<file path="src/rtl/branch_predict_unit.sv">
// branch_predict_unit
// Resolves conditional and unconditional control transfers in EX from the ALU
// flags and funct3. A direct-mapped table of 2-bit saturating counters (BHT)
// supplies a taken/not-taken prediction for the instruction in IF.
//
// Optional feature macro: BPU_PERF_CNT_EN
//   defined   -> 32-bit branch / mispredict counters are instantiated
//   undefined -> o_br_count and o_mis_count are tied to zero
//
// Parameters
//   BHT_ENTRIES   number of counters (power of two, >= 2)
//   PC_W          program-counter width
// Ports
//   clk, rst_n         rising-edge clock, asynchronous active-low reset
//   i_fetch_pc         PC in IF            -> o_pred_taken (combinational)
//   i_ex_*             EX instruction info, target, fall-through, prediction
//   i_*_flag           Z/C/V/S from rs1 - rs2
//   o_take_branch      resolved outcome              (combinational)
//   o_mispredict       flush and redirect this cycle (combinational)
//   o_redirect_pc      PC to load on mispredict      (combinational)
//   o_br_count         branch/jump count             (registered)
//   o_mis_count        mispredict count              (registered)
module branch_predict_unit #(
    parameter int unsigned BHT_ENTRIES = 16,
    parameter int unsigned PC_W        = 32
) (
    input  logic            clk,
    input  logic            rst_n,
    input  logic [PC_W-1:0] i_fetch_pc,
    output logic            o_pred_taken,
    input  logic            i_ex_valid,
    input  logic            i_ex_branch,
    input  logic            i_ex_uncond,
    input  logic [2:0]      i_ex_funct3,
    input  logic [PC_W-1:0] i_ex_pc,
    input  logic            i_ex_pred_taken,
    input  logic [PC_W-1:0] i_ex_target,
    input  logic [PC_W-1:0] i_ex_pc_plus4,
    input  logic            i_zero_flag,
    input  logic            i_carry_flag,
    input  logic            i_overflow_flag,
    input  logic            i_sign_flag,
    output logic            o_take_branch,
    output logic            o_mispredict,
    output logic [PC_W-1:0] o_redirect_pc,
    output logic [31:0]     o_br_count,
    output logic [31:0]     o_mis_count
);

    localparam int unsigned IDX_W = (BHT_ENTRIES < 2) ? 1 : $clog2(BHT_ENTRIES);

    logic [1:0]       r_bht [BHT_ENTRIES];
    logic [IDX_W-1:0] w_fetch_idx;
    logic [IDX_W-1:0] w_ex_idx;
    logic [1:0]       w_ex_cnt;
    logic             w_cond;
    logic             w_is_cond;
    logic             w_take;
    logic             w_mispredict;
    logic             w_bht_upd;
    logic [PC_W-1:0]  w_redirect_pc;
    logic             w_unused;

    // Word-aligned index, no tag: PCs that differ only above the index alias.
    assign w_fetch_idx = i_fetch_pc[IDX_W+1:2];
    assign w_ex_idx    = i_ex_pc[IDX_W+1:2];
    assign w_ex_cnt    = r_bht[w_ex_idx];

    // Upper bit of the counter is the prediction; no write bypass.
    assign o_pred_taken = r_bht[w_fetch_idx][1];

    // Branch condition from funct3 and the flags of rs1 - rs2.
    always_comb begin
        w_cond = 1'b0;
        case (i_ex_funct3)
            3'b000:  w_cond = i_zero_flag;
            3'b001:  w_cond = ~i_zero_flag;
            3'b100:  w_cond = i_sign_flag ^ i_overflow_flag;
            3'b101:  w_cond = ~(i_sign_flag ^ i_overflow_flag);
            3'b110:  w_cond = ~i_carry_flag;
            3'b111:  w_cond = i_carry_flag;
            default: w_cond = 1'b0;
        endcase
    end

    // Unconditional transfers win over the branch flag and always redirect.
    assign w_is_cond    = i_ex_branch & ~i_ex_uncond;
    assign w_take       = i_ex_valid & (i_ex_uncond | (i_ex_branch & w_cond));
    assign w_mispredict = i_ex_valid &
                          (i_ex_uncond | (w_is_cond & (w_take != i_ex_pred_taken)));
    assign w_bht_upd    = i_ex_valid & w_is_cond;

    // Fall-through unless a taken transfer has to be redirected.
    always_comb begin
        w_redirect_pc = i_ex_pc_plus4;
        if (w_mispredict && w_take) begin
            w_redirect_pc = i_ex_target;
        end
    end

    assign o_take_branch = w_take;
    assign o_mispredict  = w_mispredict;
    assign o_redirect_pc = w_redirect_pc;

    // Saturating counter update for resolved conditional branches.
    always_ff @(posedge clk or negedge rst_n) begin
        if (!rst_n) begin
            for (int i = 0; i < int'(BHT_ENTRIES); i++) begin
                r_bht[i] <= 2'b01;
            end
        end else if (w_bht_upd) begin
            if (w_take && (w_ex_cnt != 2'b11)) begin
                r_bht[w_ex_idx] <= w_ex_cnt + 2'd1;
            end else if (!w_take && (w_ex_cnt != 2'b00)) begin
                r_bht[w_ex_idx] <= w_ex_cnt - 2'd1;
            end
        end
    end

`ifdef BPU_PERF_CNT_EN
    logic [31:0] r_br_count;
    logic [31:0] r_mis_count;

    // Free-running totals, wrapping at 2^32.
    always_ff @(posedge clk or negedge rst_n) begin
        if (!rst_n) begin
            r_br_count  <= 32'd0;
            r_mis_count <= 32'd0;
        end else begin
            if (i_ex_valid && (i_ex_branch || i_ex_uncond)) begin
                r_br_count <= r_br_count + 32'd1;
            end
            if (w_mispredict) begin
                r_mis_count <= r_mis_count + 32'd1;
            end
        end
    end

    assign o_br_count  = r_br_count;
    assign o_mis_count = r_mis_count;
`else
    assign o_br_count  = 32'd0;
    assign o_mis_count = 32'd0;
`endif

    // PC bits outside the index field do not take part in the lookup.
    assign w_unused = ^{i_fetch_pc[PC_W-1:IDX_W+2], i_fetch_pc[1:0],
                        i_ex_pc[PC_W-1:IDX_W+2], i_ex_pc[1:0]};

endmodule
</file>
<file path="config.mk">
export PLATFORM = ihp-sg13g2
export DESIGN_NAME = branch_predict_unit
export DESIGN_NICKNAME = d
export VERILOG_FILES = /design/src/rtl/branch_predict_unit.sv
export SDC_FILE = /design/constraint.sdc
export NUM_CORES = 1
export LEC_CHECK = 0
export ABC_AREA = 1
export ABC_CLOCK_PERIOD_IN_PS = 1700
export BUFFER_PORTS_ARGS = -buffer_cell sg13g2_buf_1
export CAP_MARGIN = 0
export CORE_ASPECT_RATIO = 2
export CORE_MARGIN = 35
export CORE_UTILIZATION = 47
export CTS_BUF_LIST = sg13g2_buf_2 sg13g2_buf_4 sg13g2_buf_8
export DETAILED_ROUTE_END_ITERATION = 8
export PLACE_DENSITY_LB_ADDON = 0.1
export RECOVER_POWER = 50
export SYNTH_ARGS = -nofsm -noshare
export SYNTH_HDL_FRONTEND = slang
export SYNTH_SLANG_ARGS = --single-unit
</file>
<file path="constraint.sdc">
create_clock -name clk -period 1.7 [get_ports clk]
set_input_delay 0.085 -clock clk [delete_from_list [all_inputs] [get_ports clk]]
set_output_delay 0.085 -clock clk [all_outputs]
set_load 0.05 [all_outputs]
</file>
==> key figures <==
Route
  – Vias per inst: just over 5
  – Routed len/inst: roughly 29 µm
  – Detailed Route WL: approximately 18,000 µm
  – Number of DRC markers in iteration 0: 231
  – Antenna violation net count after detailed routing: 0
  – Initial DRT Pass Iterations: 4
  – DRC violations left: 0
  – Detailed-route via count: about 3,200

Layout
  – Commonest cells after routing, fill and taps aside: nand2_1, buf_1, nand3_1
  – Regs by FF count: r_bht (32)
  – Commonest non-fill, non-tap cell in the layout: nand2_1
  – Number of nets at the end of the flow: a little under 800
  – Layout area overhead: 35.3%
  – Layout cell share with drive strength beyond 1: between 10% and 20%
  – Antenna fix cells: 0
  – Largest register by flop count: r_bht
  – Max reg flops: 32
  – Filler Cell Count: 596
  – Post-route core utilization: roughly two thirds
  – Finished layout cell area: 0.00686 mm²

Logic synthesis
  – Post-synthesis instance total: around 480
  – Portion of the post-synthesis area used by sequential elements: 30.9%
  – Synth Flop Type: dfrbpq_1
  – Number of flip-flops and latches in the synthesized netlist: 32
  – Count of unique library cells instantiated by Yosys: 19
  – Synthesized cell area: 0.00507 mm²
  – Number of synthesis warnings: 1
  – Avg Inst Size Synth: 10.7 µm²

Die
  – Chip height: between 200 and 250 µm
  – Initial Utilization: ~48%
  – Row count: 38
  – I/O pins: 240
  – Number of well taps: 0
  – DIE AREA: 0.0311 mm²
  – Placeable core region: 0.0105 mm²
  – DIE WIDTH: approximately 140 µm

Clock tree
  – CTS tree: done
  – Maximum level of the CTS H-tree: 3
  – Maximum buffer depth of the clock tree: 2
  – Clk pin slew, worst setup/hold paths: around 30 ps
  – Count of clock tree sinks: 32
  – Insertion delay to the later sink of the worst-skew pair: roughly 170 ps
  – Hold buffer count at CTS: 0
  – Cell chosen for the clock root: buf_8
  – Total clock buffers created by CTS: 9

Timing
  – Time the worst path needs with I/O delays and setup: ~1500 ps
  – Transition at the pin with the smallest max-transition slack: approximately 250 ps
  – Sum of negative setup slack: 0 ps
  – Slew headroom: 90.1%
  – Worst hold slack across all endpoints: roughly 230 ps
  – Post-Route Skew: approximately 3.2 ps
  – Final-report setup violation count: 0
  – Post-route clock period utilization: 89.3%
  – Pins Over Slew Limit: 0
  – Max-fanout violation count: 0
  – Number of hold violations in the final report: 0
  – Achievable frequency: 0.658 GHz

Worst setup path
  – Crit-path cells: buf_1 -> inv_1 -> nand2_1 -> nand3_1 -> nand2_1 -> nand2_1 -> nand3_1 -> nand2_2 -> nand2_1 -> nand2_2 -> nand2_1 -> nand3_1 -> nand2_2 -> nand2_2 -> buf_2 -> buf_2 -> nand2_1 -> nand2_1 -> buf_8
  – Signal arrival time at the worst endpoint: about 1400 ps
  – Critical Path End Type: primary output
  – Cell occurring most often along the worst timing path: nand2_1
  – CP Launch Point: i_overflow_flag
  – Delay of the slowest cell on the worst path: around 110 ps
  – Library cell contributing the largest single delay on the critical path: buf_2
  – Worst path required time: 1620 ps
  – Maximum fanout count along the critical path: 8
  – Reg-to-reg startpoint: r_bht[13]
  – CP startpoint kind: input port
  – Type of the worst setup path: in -> out

Pwr
  – Reported leakage power: 265 nW
  – Clock power share: between 20% and 30%
  – VDD IR max: roughly 0.004 V
  – Power density over the cells: 382 mW/mm²
  – Seq pwr share: 45.6%
  – Power share of the combinational group: between 30% and 40%
  – Switching power total: about 800 µW
  – Switching portion of total power: between 30% and 40%
  – Overall power after layout: about 2.6 mW
  – Internal power component: between 1.5 and 2 mW

Run status
  – Result of the run: finished clean

Placement
  – Placer Congestion: 0.683
  – Placed standard-cell area: roughly 0.0066 mm²
  – Half-perimeter wire length after detailed placement: between 15,000 and 20,000 µm
  – I/O Buffers: between 100 and 150

Global route
  – GRT Overall Usage: 7.85%
  – Pin count of the biggest net entering global routing: 9
  – Via count of the first global-routing pass: between 3,000 and 4,000
  – Antenna violations before repair: 0
  – First-pass GRT wire length: 25,400 µm
  – Global-route congestion overflow total: 0

Flow run
  – Max_cap viols: 0

Min path
  – Class of the most critical hold timing path: in -> async
-- per-stage QoR --
stage / instances / setup WS (ps)
floorplan: 538 / 365
global placement: 615 / 114
detailed placement: 617 / -18.2
CTS: 628 / 52.3
global route: 630 / -26.3
finish: 630 / 181
-- worst paths after layout --
check | endpoint | slack, ps | depth (start not counted)
hold / removal | r_bht[1] | 230 | 1
max in group asynchronous | r_bht[31] | 960 | 3
hold reg to reg | r_bht[26] | 280 | 2
setup reg to reg | r_bht[15] | 270 | 14
setup / recovery | o_redirect_pc[26] | 180 | 19
min in group clk | r_bht[26] | 280 | 2
-- layout make-up --
cell class | count | area (µm²) | share of cell area (%)
multi-input combinational | 320 | 2610 | 38.1
sequential | 32 | 1570 | 22.9
inverter | 40 | 220 | 3.20
timing repair buffer | 165 | 1780 | 25.9
clock buffer | 9 | 212 | 3.10
tie | 64 | 464 | 6.77
-- synth_stat cells (3+ instances only) --
master / count / share of area [%]
dfrbpq_1: 32 / 31
nand2_1: 164 / 23
a22oi_1: 13 / 2.8
inv_1: 39 / 4.2
nand3_1: 71 / 13
buf_2: 10 / 1.8
a21oi_1: 20 / 3.6
o21ai_1: 9 / 1.6
buf_8: 3 / 1.4
nor2_2: 5 / 1.1
buf_1: 69 / 9.9
nor2_1: 27 / 3.9
nand2_2: 4 / 0.86
-- power groups by stage --
stage / combinational [mW] / sequential (mW) / clock [mW]
finish: 0.839 / 1.20 / 0.586
global route: 0.902 / 1.20 / 0.625
CTS: 0.820 / 1.20 / 0.598
detailed placement: 0.816 / 1.21 / 0
global placement: 0.803 / 1.20 / 0
floorplan: 0.522 / 1.18 / 0
-- cells by family (layout without fill, tap and decap cells) --
group / count (synthesis) / in the layout / synth area share (%)
simple gates: 275 / 275 / 42.7
buf+inv: 122 / 214 / 17.4
compound gates: 45 / 45 / 8.83
flops: 32 / 32 / 30.9
other cells: 1 / 64 / 0.143
-- worst max-delay path, delay by kind of cell --
| kind | cells | cell delay [ps] |
|---|---|---|
| buffers and inverters | 5 | 390 |
| and+or+nand+nor | 14 | 950 |
-- layer usage --
| layer | up-vias | wire (µm) | track usage (%) |
|---|---|---|---|
| Metal2 | 1418 | 7920 | 17.7 |
| Metal1 | 1715 | - | - |
| Metal4 | 0 | 1050 | 0.284 |
| Metal3 | 112 | 9020 | 13.7 |
| Metal5 | - | 0 | 0 |
-- timing repair --
item                                    4_1_cts  5_1_grt
endpoints found under the setup margin        8       32
pin swaps                                     1        1
setup buffers                                 2        2
resized for setup                             0        9
(Power assumes the default switching activity.)
